===== config.mk =====
export PLATFORM = asap7
export DESIGN_NAME = rst_seq_ctrl
export DESIGN_NICKNAME = d
export VERILOG_FILES = /design/src/rtl/rst_seq_pkg.sv /design/src/rtl/rst_seq_ctrl_cnt.sv /design/src/rtl/rst_seq_ctrl.sv
export SDC_FILE = /design/constraint.sdc
export NUM_CORES = 1
export LEC_CHECK = 0
export BUFFER_PORTS_ARGS = -buffer_cell BUFx2_ASAP7_75t_R
export CELL_PAD_IN_SITES_DETAIL_PLACEMENT = 1
export CELL_PAD_IN_SITES_GLOBAL_PLACEMENT = 1
export CORE_ASPECT_RATIO = 0.9
export CORE_UTILIZATION = 47
export CORNER = TC
export DETAILED_ROUTE_END_ITERATION = 8
export PLACE_DENSITY_LB_ADDON = 0.05
export SKIP_CTS_REPAIR_TIMING = 1
export SLEW_MARGIN = 25
export SYNTH_ARGS = -nofsm -noshare
export SYNTH_HDL_FRONTEND = slang
export SYNTH_SLANG_ARGS = --single-unit

===== constraint.sdc =====
# times in ps, capacitances in fF
create_clock -name clk -period 530 [get_ports clk]
set_clock_uncertainty 10 [all_clocks]
set_input_delay 53 -clock clk [delete_from_list [all_inputs] [get_ports clk]]
set_output_delay 53 -clock clk [all_outputs]
set_load 1 [all_outputs]

===== src/rtl/rst_seq_pkg.sv =====
// Shared types and helpers for the reset sequencer.
// RST_SEQ_STAGGER_ASSERT_EN adds the staggered-assert state.
package rst_seq_pkg;

    localparam int DEF_NUM_DOM     = 3;
    localparam int DEF_NUM_REQ     = 3;
    localparam int DEF_HOLD_CYC    = 16;
    localparam int DEF_ACK_TIMEOUT = 64;

    typedef enum logic [1:0] {
        ST_ASSERT,
        ST_WAIT_ACK,
        ST_IDLE
`ifdef RST_SEQ_STAGGER_ASSERT_EN
        , ST_STAGGER
`endif
    } state_t;

    function automatic int cnt_w(input int hold, input int tmo);
        int m;
        m = (hold > tmo) ? hold : tmo;
        return $clog2(m + 1);
    endfunction

    // Drops the highest released domain; used to walk resets down.
    function automatic logic [7:0] clr_msb(input logic [7:0] v);
        logic [7:0] r;
        logic       hit;
        r   = v;
        hit = 1'b0;
        for (int i = 7; i >= 0; i--) begin
            if (!hit && v[i]) begin
                r[i] = 1'b0;
                hit  = 1'b1;
            end
        end
        return r;
    endfunction

endpackage


===== src/rtl/rst_seq_ctrl_cnt.sv =====
// Loadable down-counter shared by the hold and ack-timeout phases.
// Saturates at zero; zero flag is decoded from the register.
module rst_seq_cnt #(
    parameter int           W       = 4,
    parameter logic [W-1:0] RST_VAL = '0
) (
    input  logic         clk,
    input  logic         rst,
    input  logic         load,
    input  logic         en,
    input  logic [W-1:0] load_val,
    output logic         zero
);

    logic [W-1:0] cnt;

    always_ff @(posedge clk) begin
        if (rst) begin
            cnt <= RST_VAL;
        end else if (load) begin
            cnt <= load_val;
        end else if (en && cnt != '0) begin
            cnt <= cnt - W'(1);
        end
    end

    assign zero = (cnt == '0);

endmodule


===== src/rtl/rst_seq_ctrl.sv =====
// Reset sequencer: asserts all domain resets, holds, then releases in order.
// Optional RST_SEQ_STAGGER_ASSERT_EN staggers assertion high-to-low.
module rst_seq_ctrl
    import rst_seq_pkg::*;
#(
    parameter int NUM_DOM     = DEF_NUM_DOM,
    parameter int NUM_REQ     = DEF_NUM_REQ,
    parameter int HOLD_CYC    = DEF_HOLD_CYC,
    parameter int ACK_TIMEOUT = DEF_ACK_TIMEOUT
) (
    input  logic               clk,
    input  logic               rst,
    input  logic [NUM_REQ-1:0] req,
    input  logic [NUM_DOM-1:0] dom_ack,
    output logic [NUM_DOM-1:0] dom_rst_n,
    output logic               busy,
    output logic               done,
    output logic               timeout_err,
    output logic [NUM_REQ-1:0] cause
);

    localparam int CNT_W = cnt_w(HOLD_CYC, ACK_TIMEOUT);
    localparam int IDX_W = (NUM_DOM > 1) ? $clog2(NUM_DOM) : 1;

    localparam logic [CNT_W-1:0]   HOLD_V = CNT_W'(HOLD_CYC);
    localparam logic [CNT_W-1:0]   ACK_V  = CNT_W'(ACK_TIMEOUT);
    localparam logic [IDX_W-1:0]   LAST   = IDX_W'(NUM_DOM - 1);
    localparam logic [NUM_DOM-1:0] ONE    = NUM_DOM'(1);

    state_t             state, state_n;
    logic [IDX_W-1:0]   idx, idx_n;
    logic [NUM_DOM-1:0] dom_n;
    logic               terr_n;
    logic [NUM_REQ-1:0] cause_n;

    logic               cnt_load;
    logic               cnt_en;
    logic [CNT_W-1:0]   cnt_val;
    logic               cnt_zero;
    logic               ack_ok;

`ifdef RST_SEQ_STAGGER_ASSERT_EN
    logic [7:0]         stag_w;
    logic [NUM_DOM-1:0] dom_dn;
`endif

    rst_seq_cnt #(
        .W       (CNT_W),
        .RST_VAL (HOLD_V)
    ) u_cnt (
        .clk      (clk),
        .rst      (rst),
        .load     (cnt_load),
        .en       (cnt_en),
        .load_val (cnt_val),
        .zero     (cnt_zero)
    );

    always_ff @(posedge clk) begin
        if (rst) begin
            state       <= ST_ASSERT;
            idx         <= '0;
            dom_rst_n   <= '0;
            timeout_err <= 1'b0;
            cause       <= '0;
        end else begin
            state       <= state_n;
            idx         <= idx_n;
            dom_rst_n   <= dom_n;
            timeout_err <= terr_n;
            cause       <= cause_n;
        end
    end

    always_comb begin
        state_n  = state;
        idx_n    = idx;
        dom_n    = dom_rst_n;
        terr_n   = timeout_err;
        cause_n  = cause;
        cnt_load = 1'b0;
        cnt_en   = 1'b0;
        cnt_val  = HOLD_V;
        ack_ok   = dom_ack[idx];
`ifdef RST_SEQ_STAGGER_ASSERT_EN
        stag_w   = clr_msb(8'(dom_rst_n));
        dom_dn   = stag_w[NUM_DOM-1:0];
`endif
        if (|req) begin
            idx_n = '0;
            if (state == ST_IDLE) begin
                cause_n = req;
                terr_n  = 1'b0;
            end else begin
                cause_n = cause | req;
            end
`ifdef RST_SEQ_STAGGER_ASSERT_EN
            dom_n = dom_dn;
            if (dom_dn == '0) begin
                state_n  = ST_ASSERT;
                cnt_load = 1'b1;
            end else begin
                state_n  = ST_STAGGER;
            end
`else
            state_n  = ST_ASSERT;
            dom_n    = '0;
            cnt_load = 1'b1;
`endif
        end else begin
            unique case (state)
                ST_ASSERT: begin
                    if (cnt_zero) begin
                        state_n  = ST_WAIT_ACK;
                        idx_n    = '0;
                        dom_n    = ONE;
                        cnt_load = 1'b1;
                        cnt_val  = ACK_V;
                    end else begin
                        cnt_en = 1'b1;
                    end
                end
                ST_WAIT_ACK: begin
                    // A timeout advances exactly like an ack, but is flagged.
                    if (ack_ok || cnt_zero) begin
                        if (!ack_ok) begin
                            terr_n = 1'b1;
                        end
                        if (idx == LAST) begin
                            state_n = ST_IDLE;
                        end else begin
                            idx_n    = idx + IDX_W'(1);
                            dom_n    = (dom_rst_n << 1) | ONE;
                            cnt_load = 1'b1;
                            cnt_val  = ACK_V;
                        end
                    end else begin
                        cnt_en = 1'b1;
                    end
                end
`ifdef RST_SEQ_STAGGER_ASSERT_EN
                ST_STAGGER: begin
                    dom_n = dom_dn;
                    if (dom_dn == '0) begin
                        state_n  = ST_ASSERT;
                        cnt_load = 1'b1;
                    end
                end
`endif
                default: begin
                end
            endcase
        end
    end

    assign busy = (state != ST_IDLE);
    assign done = (state == ST_IDLE);

endmodule


* After elaboration in Yosys (flattened, before gate mapping)
Index checks and enable logic that the tools add are counted.
** Word-level totals
- Register bits :: 18
- Bits of input ports :: 8
- Output and inout bits :: 9
- Logic and storage cells :: 70
** Operators by class
- Add/subtract/negate cells :: 2
- Order comparisons :: 1
- Equality and inequality tests :: 10
- Multiplexer cells :: 36
- Bitwise logic cells :: 1
- Reduce and logical (&&, ||, !) cells :: 14
** Operator list (number)
- two-way mux 7 bit :: 6
- case mux 7 bit (2 select lines) :: 1
- two-way mux 1 bit :: 13
- two-way mux 2 bit :: 6
- two-way mux 3 bit :: 4
- != test 2 bit (second input constant) :: 6
- AND reduction 4 bit :: 3
- case mux 2 bit (2 select lines) :: 2
- nonzero test 2 bit :: 4
- logical NOT 7 bit :: 1
- nonzero test 7 bit :: 1
- subtractor 7 x 1 -> 7 bit (second input constant) :: 1
- case mux 3 bit (2 select lines) :: 1
- equality test 2 bit (second input constant) :: 2
- case mux 1 bit (2 select lines) :: 2
- OR reduction 4 bit :: 1
- less-than comparator 2 x 3 -> 1 bit (second input constant) :: 1
- bitwise OR 3 bit :: 1
- OR reduction 3 bit :: 1
- adder 2 x 1 -> 2 bit (second input constant) :: 1
- binary-select mux 1 bit (select 2 bit) :: 1
- equality test 2 x 1 -> 1 bit (second input constant) :: 1
- logical NOT 2 bit :: 1
- != test 2 x 1 -> 1 bit (second input constant) :: 1
- other kinds (2) :: 2

* Longest topological paths before layout
Gate-level depths: netlist (run 1).
- Depth in word-level cells :: 9
- Depth in mapped cells :: 6
- Mapped depth without buffers :: 5

* Modules after synthesis
A second synthesis (run 1) with hierarchy kept.
** Unflattened totals
- Cell total of the unflattened synthesis :: 134
- Area total of the unflattened synthesis :: 15.907 µm²
** Modules (own cells, without submodules)
- rst_seq_ctrl :: instances 1, cells an instance 82, area each 9.258 µm², sequential area each 3.208 µm²
- rst_seq_cnt :: instances 1, cells an instance 52, area each 6.648 µm², sequential area each 2.041 µm²

* Worst setup path after synthesis (run 1)
Ideal clock, no wire load.
- Kind :: register to register
- From :: register u_cnt.cnt[0]
- To :: register u_cnt.cnt[5]
- Setup time :: 18.3 ps
- Arrival :: 225.0 ps
- Required time :: 501.7 ps
- Setup slack :: 276.8 ps
- Cell stages (with the launch flop) :: 7
- Buffers on the path :: 1
- Period minus slack after synthesis :: 253.2 ps
- Path through :: DFFHQNx1 -> AND3x1 -> NAND2x1 -> BUFx3 -> AND3x1 -> AND3x1 -> OA21x2
** On the way
- Cells in the longest elaborated chain, start to end :: 7
- Elaborated cells on any way between the ends :: 19
- Those cells by class :: add/sub: 1; mux: 13; reduce/logical: 5
** Ends and longest elaborated chain
- start: declaration :: line rst_seq_ctrl_cnt.sv:15 : logic [W-1:0] cnt;
- start signal: assignment :: line rst_seq_ctrl_cnt.sv:21 : cnt <= load_val;
- start signal: assignment :: line rst_seq_ctrl_cnt.sv:23 : cnt <= cnt - W'(1);
- logical NOT 7 bit :: line rst_seq_ctrl_cnt.sv:27 : assign zero = (cnt == '0);
- logical OR 1 bit :: line rst_seq_ctrl.sv:125 : if (ack_ok || cnt_zero) begin
- two-way mux 1 bit :: line rst_seq_ctrl.sv:125
- case mux 1 bit (2 select lines) :: line rst_seq_ctrl.sv:111 : unique case (state)
- two-way mux 1 bit :: line rst_seq_ctrl.sv:89 : if (|req) begin
- logical AND 1 bit :: line rst_seq_ctrl_cnt.sv:22 : end else if (en && cnt != '0) begin
- nonzero test 2 bit (no source line)
Several ways; a longest one is shown, not always the timed one. The select of a mux whose other input is x is not followed.
A chain may end at the register's enable or synchronous reset.

* Worst setup path in the final report (run 1)
Same ends and word-level chain as after synthesis.

==> results of run 1 <==
power groups by stage:
| stage | registers [µW] | logic (µW) | clock network, µW |
|---|---|---|---|
| floorplan | 43.0 | 6.08 | 0 |
| global placement | 43.1 | 8.04 | 0 |
| detailed placement | 43.1 | 8.15 | 0 |
| CTS | 41.3 | 8.21 | 18.2 |
| global route | 41.4 | 8.50 | 19.4 |
| finish | 41.3 | 8.12 | 17.9 |
cells by family after synthesis:
kind of cell,after synthesis
AOI/OAI and AO/OA,40
buffers and inverters,19
DFF,18
and+or+nand+nor,34
layer usage:
metal / part of all wire, % / vias up / track usage, % / routed length (µm)
M1: - / 416 / - / -
M2: 43 / 531 / 13.50 / 105
M3: 48 / 35 / 11.57 / 118
M4: 6.1 / 11 / 1.891 / 15
M5: 2.8 / 0 / 2.217 / 7
M6: 0 / 0 / 0 / 0
M7: 0 / - / 0 / 0
critical path, delay by kind of cell, from the launching register on:
| kind | cells | cell delay [ps] |
|---|---|---|
| DFF | 1 | 73 |
| AOI/OAI and AO/OA | 3 | 109 |
| and+or+nand+nor | 2 | 86 |
flip-flops by register name, indices dropped and copies added (netlist names):
name	cells
cause	3
dom_rst_n	3
idx	2
state	2
timeout_err	1
u_cnt.cnt	7
layout by cell type, fill, tap and decap left out:
cell / count
NOR2x1: 3
AO21x1: 9
OR2x2: 3
AND2x2: 5
OR5x1: 1
AND4x1: 2
OA21x2: 10
OR4x1: 3
DFFHQNx1: 18
AND2x4: 1
AOI211x1: 3
AND3x1: 8
OR5x2: 1
AOI21x1: 15
NAND2x1: 4
OAI21x1: 2
INVx4: 1
INVx1: 14
OR3x1: 2
OA211x2: 1
BUFx2: 19
OR4x2: 1
through the flow:
| step | std cells | util [%] | hold slack (ps) | total power [µW] | area, µm² |
|---|---|---|---|---|---|
| after floorplan | 111 | - | 37.71 | 49.07 | 14.11 |
| after global placement | 159 | 56.81 | 47.06 | 51.10 | 15.80 |
| after detailed placement | 159 | 56.81 | 47.87 | 51.24 | 15.80 |
| after CTS | 162 | 57.60 | 11.63 | 67.71 | 16.02 |
| after global routing | 162 | 57.60 | 9.771 | 69.32 | 16.02 |
| final | 162 | 57.60 | 12.14 | 67.33 | 16.02 |
worst max-delay path by stage:
stage	startpoint	end	slack, ps	cells after the start
final	u_cnt.cnt[0]	u_cnt.cnt[5]	239	5
after global routing	u_cnt.cnt[0]	u_cnt.cnt[5]	227	5
after CTS	u_cnt.cnt[0]	u_cnt.cnt[5]	240	5
after detailed placement	u_cnt.cnt[0]	u_cnt.cnt[1]	239	5
after global placement	idx[0]	u_cnt.cnt[3]	249	5
after floorplan	u_cnt.cnt[0]	u_cnt.cnt[5]	277	6
final cells by class:
class | instances | area (µm²) | area share (%)
Clock buffer | 3 | 0.2187 | 1.365
Inverter | 15 | 0.6998 | 4.368
Multi-Input combinational cell | 74 | 7.640 | 47.68
Sequential cell | 18 | 5.249 | 32.76
Tap cell | 36 | 1.050 | 6.551
Timing Repair Buffer | 16 | 1.166 | 7.279
==> run summary, run 1 <==
count of cell types in the netlist -> 23
Initial DRC Count -> 5
Worst-Skew Late Latency -> 45 ps
area share of fa/ha/maj cells after synthesis -> 0%
Reg-to-Reg Start -> u_cnt.cnt[0]
Die Y -> 7.198 µm
Net Sw Power -> 16.53 µW
ANT nets after route -> 0
setup repair after global routing missed its margin -> false
Flop pwr share -> 61.4%
reg-to-reg setup timing slack -> 239 ps
sequential area share after synthesis -> 37.19%
critical path type -> register to register
crit path launch type -> register
min cycle time layout -> 290.8 ps
DP Worst Slack -> 239.1 ps
worst reg-to-reg path cell count -> 5
CTS max path bufs -> 2
Comb pwr share -> 12.1%
post-synthesis xor/xnor area fraction -> 0%
Post-synth top cells -> DFFHQNx1, AOI21x1, INVx1
CP max-delay cell -> DFFHQNx1
clk sinks -> 18
crit-path max FO -> 12
share of the synthesized area in the top cell type -> 37.19%
CTS tree -> done
gpl congestion -> 0.4935
drt total wl -> 246 µm
min-delay src -> rst
# H-tree levels -> 1
Post-Syn Area -> 14.11 µm²
switching share of total power -> 24.55%
Slew Limit Fails -> 0
synth top area cells -> DFFHQNx1, AOI21x1, OA21x2
cell row count -> 18
Core Region -> 27.82 µm²
Die Wd -> 7.776 µm
slack of the critical path -> 239.2 ps
outcome -> complete, no violations
simple-gate area share of the yosys netlist -> 22.73%
largest family of logic cells by synthesized area -> compound AO/OA/AOI/OAI gates
root buffer cell -> BUFx2
most frequent cell after synthesis -> DFFHQNx1
P&R area growth vs syn -> 13.54%
I/O Buffers -> 16
CP cell instances -> AND3x1 > NAND2x1 > OAI21x1 > AOI21x1 > OA21x2
Critical Path End Type -> register
HPWL after DPL -> 194 µm
Die Footprint -> 55.97 µm²
Initial Util -> 50.73%
DR vias -> 993
leading area contributor after synthesis -> DFFHQNx1
GRT Total Usage -> 5.968%
Int Pwr -> 50.79 µW
Fillers -> 214
total grt overflow -> 0
slowest stage delay, CP -> 73 ps
Yosys reg bits -> 18
complex-gate fraction of the synthesized area -> 31.40%
R2R Path End -> u_cnt.cnt[5]
Peak supply drop -> 2.045 mV
Async SR Flop Fraction -> 0%
share of cells above drive strength 1 -> 33.33%
Slew headroom -> 69.14%
YS warnings -> 1
worst hold stages -> 2
syn nets -> 119
Avg Cell Area, Syn -> 0.1271 µm²
first-pass GRT wire length -> 419 µm
max_cap viols -> 0
Min-Delay Path Class -> primary input to register
Hold Path End -> timeout_err
drt pass-1 iters -> 4
Leak Pwr -> 0.01401 µW
worst path arrival time -> 315 ps
clock share of power -> 26.5%
Pwr Density -> 4202 mW/mm²
Mapped Cells -> 111
I/O pin total -> 17
DR WL/cell -> 1.519 µm
largest net degree at the start of global routing -> 16
final hold vios -> 0
DR DRC count -> 0
Vias/cell -> 6.130
FMAX -> 3439 MHz
n_diodes -> 0
clk slew on worst S/H paths -> 30 ps
CP required -> 554 ps
Final Cycle Share -> 54.86%
CTS buffer count -> 3
vias in the first global route -> 949
Setup-failing EPs final -> 0
fin nets -> 136
Top FF cell, synth -> DFFHQNx1
setup TNS -> 0 ps
worst-margin pin slew -> 98.75 ps
Note: power is estimated with default switching activity, not from simulation.
==> run 2, diff against run 1 <==
--- a/config.mk
+++ b/config.mk
@@ -9,7 +9,7 @@
 export CELL_PAD_IN_SITES_DETAIL_PLACEMENT = 1
 export CELL_PAD_IN_SITES_GLOBAL_PLACEMENT = 1
 export CORE_ASPECT_RATIO = 0.9
-export CORE_UTILIZATION = 47
+export CORE_UTILIZATION = 39
 export CORNER = TC
 export DETAILED_ROUTE_END_ITERATION = 8
 export PLACE_DENSITY_LB_ADDON = 0.05
==> constraint.sdc (replaced) <==
# times in ps, capacitances in fF
create_clock -name clk -period 250 [get_ports clk]
set_clock_uncertainty 10 [all_clocks]
set_input_delay 25 -clock clk [delete_from_list [all_inputs] [get_ports clk]]
set_output_delay 25 -clock clk [all_outputs]
set_load 1 [all_outputs]
==> run 2 against run 1 <==
  * The run now ends with negative setup slack unresolved
  * Routed wire length grew 12%
  * Non-clock buffer count rose by 25
  * Flip-flop and latch count stayed put
  * Setup slack lost 250 ps
  * Critical path type unchanged
  * Combinational power grew to 2.6 times the previous value
  * Design area is 15% higher
  * Maximum frequency up 13%
  * Utilization down 2.9 points
  * Count of clock-buffer cells in the layout stayed put
  * Final cell count rose by 18%
  * Total power is 120% higher
==> run summary, run 2 (synthesized netlist as in run 1, its figures left out) <==
outcome -> finished with violations
failing checks -> negative setup slack
gpl congestion -> 0.4889
vias in the first global route -> 1059
most common cell after layout, fill and taps aside -> BUFx2
Min-Delay Path Class -> primary input to register
Vias/cell -> 5.660
max_cap viols -> 0
worst-margin pin slew -> 55.65 ps
Overall Power -> 146.1 µW
share of cells above drive strength 1 -> 45.70%
delay-heaviest family, CP -> compound AO/OA/AOI/OAI gates
Fillers -> 264
CP max-delay cell -> DFFHQNx1
final core occ -> 54.70%
largest net degree at the start of global routing -> 10
DR vias -> 1081
WHS -> 1.362 ps
Critical Path End Type -> register
HPWL after DPL -> 224 µm
crit path launch type -> register
Setup-failing EPs final -> 8
slack of the critical path -> -6.422 ps
CP cell instances -> INVx4 > OR4x1 > OA211x2 > BUFx3 > AO21x1 > AOI211x1
crit-path max FO -> 4
Die Footprint -> 64.28 µm²
DR DRC count -> 0
CP required -> 270 ps
Die Wd -> 8.341 µm
fin nets -> 161
n_diodes -> 0
max reg flops -> 7
worst path arrival time -> 277 ps
most frequent cells in the layout -> BUFx2, BUFx3, DFFHQNx1
FMAX -> 3900 MHz
placed inst area -> 17.95 µm²
worst path bufs/invs -> 2
slowest stage delay, CP -> 76 ps
CTS max path bufs -> 2
CTS buffer count -> 3
setup repair after global routing missed its margin -> true
Core Region -> 33.83 µm²
drt pass-1 iters -> 2
first-pass GRT wire length -> 450 µm
clk slew on worst S/H paths -> 31 ps
DR WL/cell -> 1.440 µm
Initial DRC Count -> 6
Slew headroom -> 82.61%
CTS tree -> done
P&R area growth vs syn -> 31.10%
Peak supply drop -> 2.457 mV
min cycle time layout -> 256.4 ps
Final Cell Area -> 18.50 µm²
clk sinks -> 18
Die Y -> 7.707 µm
I/O pin total -> 17
# H-tree levels -> 1
dpl cells -> 184
ANT nets after route -> 0
Slew Limit Fails -> 0
Leak Pwr -> 0.01926 µW
cell row count -> 20
Largest regs -> u_cnt.cnt x7, cause x3, dom_rst_n x3
drt total wl -> 275 µm
critical path type -> register to register
total grt overflow -> 0
Initial Util -> 41.72%
I/O Buffers -> 16
Finished Layout Cells -> 191
root buffer cell -> BUFx2
GRT Total Usage -> 5.609%
Biggest register -> u_cnt.cnt
Worst-Skew Late Latency -> 45 ps
Final Cycle Share -> 102.6%
final hold vios -> 0
Pwr Density -> 7897 mW/mm²
run 2: final timing paths:
| check | start | to | slack, ps | cells after the start |
|---|---|---|---|---|
| setup / recovery | idx[0] | state[0] | -6 | 6 |
| hold / removal | rst | timeout_err | 1 | 3 |
| setup reg to reg | idx[0] | state[0] | -6 | 6 |
| hold reg to reg | dom_rst_n[0] | dom_rst_n[0] | 51 | 1 |
run 2: metrics by stage:
stage	TNS [ps]	setup WS, ps
finish	-30.40	-6.422
global route	-104.3	-14.99
CTS	-37.56	-7.947
detailed placement	-34.06	-9.653
global placement	-2.681	-2.681
floorplan	-3.030	-2.337
run 2: where the power goes:
part           switching (µW)  internal, µW  total (µW)
sequential              0.986          86.3        87.3
clock                    25.1          12.6        37.7
combinational            9.47          11.7        21.2
run 2: worst min-delay path: stages:
cell,delay [ps]
BUFx2,13
BUFx2,23
AOI21x1,10
run 2: final cells by class:
| class | count | area, µm² | share of cell area, % |
|---|---|---|---|
| sequential | 18 | 5.249 | 28.37 |
| multi-input combinational | 74 | 7.655 | 41.37 |
| inverter | 15 | 0.7144 | 3.861 |
| tap | 40 | 1.166 | 6.304 |
| clock buffer | 3 | 0.2187 | 1.182 |
| timing repair buffer | 41 | 3.499 | 18.91 |
run 2: metal layers:
metal | routed length [µm] | track usage, % | part of all wire (%)
M2 | 119 | 12.40 | 43
M5 | 7 | 2.058 | 2.5
M3 | 137 | 11.25 | 50
M7 | 0 | 0 | 0
M4 | 11 | 1.637 | 4.0
M6 | 0 | 0 | 0
==> run 3, diff against run 2 <==
--- a/config.mk
+++ b/config.mk
@@ -9,7 +9,7 @@
 export CELL_PAD_IN_SITES_DETAIL_PLACEMENT = 1
 export CELL_PAD_IN_SITES_GLOBAL_PLACEMENT = 1
 export CORE_ASPECT_RATIO = 0.9
-export CORE_UTILIZATION = 39
+export CORE_UTILIZATION = 40
 export CORNER = TC
 export DETAILED_ROUTE_END_ITERATION = 8
 export PLACE_DENSITY_LB_ADDON = 0.05
@@ -17,4 +17,6 @@
 export SLEW_MARGIN = 25
 export SYNTH_ARGS = -nofsm -noshare
 export SYNTH_HDL_FRONTEND = slang
+export SYNTH_HIERARCHICAL = 1
+export SYNTH_MINIMUM_KEEP_SIZE = 0
 export SYNTH_SLANG_ARGS = --single-unit
==> run 3 against run 2 <==
  * The flow still finishes with violations (negative setup slack)
  * Utilization increased by 3.2 points
  * Register-to-register slack got worse by 69 ps
  * Sequential power increased by 2%
  * Critical path type unchanged
  * Largest cell class unchanged
  * First-iteration DRC count increased to 3.2 times the previous value
  * Critical endpoint is now u_cnt/cnt[3]
==> run summary, run 3 <==
outcome -> finished with violations
failing checks -> negative setup slack
Final Cycle Share -> 130.3%
most common cell after layout, fill and taps aside -> BUFx3
count of cell types in the netlist -> 31
CP required -> 286 ps
DR vias -> 1278
Async SR Flop Fraction -> 0%
synth top area cells -> DFFHQNx1, OA21x2, INVx1
WHS -> 2.032 ps
Worst-Skew Late Latency -> 45 ps
Die Wd -> 8.647 µm
n_diodes -> 0
Post-Syn Area -> 15.91 µm²
M4 routed wirelength -> 15 µm
Min-Delay Path Class -> primary input to register
first-pass GRT wire length -> 582 µm
Top FF cell, synth -> DFFHQNx1
Vias/cell -> 5.655
final hold vios -> 0
largest net degree at the start of global routing -> 11
most frequent cells in the layout -> BUFx3, INVx1, BUFx2
wl on M2 -> 134 µm
worst path arrival time -> 361 ps
DR WL/cell -> 1.504 µm
Die Y -> 7.982 µm
crit-path max FO -> 8
CP max-delay cell -> DFFHQNx1
CTS max path bufs -> 2
Initial DRC Count -> 19
crit path launch type -> register
Critical Path End Type -> register
Slew headroom -> 80.96%
most frequent cell after synthesis -> INVx1
Avg Cell Area, Syn -> 0.1187 µm²
Pwr Density -> 7348 mW/mm²
# H-tree levels -> 1
min cycle time layout -> 325.7 ps
share of cells above drive strength 1 -> 52.72%
max reg flops -> 7
Peak supply drop -> 1.892 mV
Setup-failing EPs final -> 10
HPWL after DPL -> 273.5 µm
Largest regs -> u_cnt/cnt x7, cause x3, dom_rst_n x3
Post-synth top cells -> INVx1, DFFHQNx1, OA21x2
CP cell instances -> AND2x4 > AO21x1 > AO22x2 > NAND2x1 > AND4x2 > NAND3x2 > OA21x2 > OR3x1 > OA211x2
ANT nets after route -> 0
clk sinks -> 18
Finished Layout Cells -> 226
gpl congestion -> 0.4904
GRT Total Usage -> 6.348%
sequential area share after synthesis -> 33.00%
CTS tree -> done
dpl cells -> 218
FMAX -> 3070 MHz
clk slew on worst S/H paths -> 30 ps
root buffer cell -> BUFx2
slack of the critical path -> -75.72 ps
Slew Limit Fails -> 0
drt total wl -> 340 µm
worst-margin pin slew -> 60.93 ps
Die Footprint -> 69.02 µm²
routed length on M3 -> 180 µm
Biggest register -> u_cnt/cnt
Mapped Cells -> 134
share of the synthesized area in the top cell type -> 33.00%
Initial Util -> 42.58%
total grt overflow -> 0
delay-heaviest family, CP -> simple AND/OR/NAND/NOR gates
P&R area growth vs syn -> 36.02%
fin nets -> 194
worst path bufs/invs -> 0
DR DRC count -> 0
YS warnings -> 33
drt pass-1 iters -> 2
cell row count -> 21
Core Region -> 37.35 µm²
I/O pin total -> 17
setup repair after global routing missed its margin -> true
critical path type -> register to register
I/O Buffers -> 16
Leak Pwr -> 0.02159 µW
Yosys reg bits -> 18
vias in the first global route -> 1359
leading area contributor after synthesis -> DFFHQNx1
slowest stage delay, CP -> 67 ps
max_cap viols -> 0
CTS buffer count -> 3
[run 3: changes by cell type after synthesis, sizes merged, moves of 3 or more]
cell	delta
INV	+12
AND5	+4
AOI21	-13
NOR2	+4
OR3	+3
OA211	+4
[run 3: cell families after synthesis]
logic type      after synthesis  synth area share [%]
simple gates                 47                 29.88
buf+inv                      32                 11.18
other cells                   1                0.2750
compound gates               34                 23.65
xor+xnor                      2                 2.016
flops                        18                 33.00
[run 3: worst register-to-register path, stage by stage, from the launching register on]
cell      delay [ps]
DFFHQNx1          67
AND2x4            27
AO21x1            25
AO22x2            30
NAND2x1           12
AND4x2            55
NAND3x2           15
OA21x2            25
OR3x1             27
OA211x2           34
[run 3: per-layer routing]
| layer | vias to the layer above | global-route usage (%) | share of wire (%) |
|---|---|---|---|
| M5 | 0 | 2.078 | 2.9 |
| M2 | 682 | 12.76 | 39 |
| M3 | 36 | 13.87 | 53 |
| M7 | - | 0 | 0 |
| M4 | 13 | 1.998 | 4.4 |
| M6 | 0 | 0 | 0 |
| M1 | 547 | - | - |
[run 3: final cells by class]
class	instances	area (µm²)
fillers	294	15.72
multi-input cells	83	9.404
flip-flops and latches	18	5.249
repair buffers	48	4.039
inverters	27	1.283
well taps	42	1.225
clock buffers	3	0.2187
tie cells	5	0.2187
[run 3: power breakdown]
group          switching (µW)  total, µW  internal (µW)
logic                    14.3       32.1           17.7
registers                1.81       88.8           87.0
clock network            25.6       38.2           12.6
total                    41.7        159            117
[run 3: per-stage QoR]
step	cell area (µm²)	util, %	worst slack (ps)	setup TNS, ps	total power [µW]
6_report	21.64	57.92	-75.72	-455.9	159.0
5_1_grt	21.64	57.92	-85.42	-539.7	164.8
4_1_cts	20.75	55.54	-87.92	-563.0	159.1
3_5_place_dp	20.53	54.96	-87.27	-555.4	122.6
3_3_place_gp	20.53	54.96	-80.47	-509.9	122.2
2_1_floorplan	16.43	-	-69.72	-503.8	113.5
[run 3: path summary, 6_finish.rpt]
check                                  start           end  slack [ps]  cells after the start
worst max-delay path                  idx[1]  u_cnt/cnt[3]         -76                      9
worst min register to register  dom_rst_n[0]  dom_rst_n[0]          43                      1
worst min-delay path                  req[0]      cause[0]           2                      4
worst max register to register        idx[1]  u_cnt/cnt[3]         -76                      9
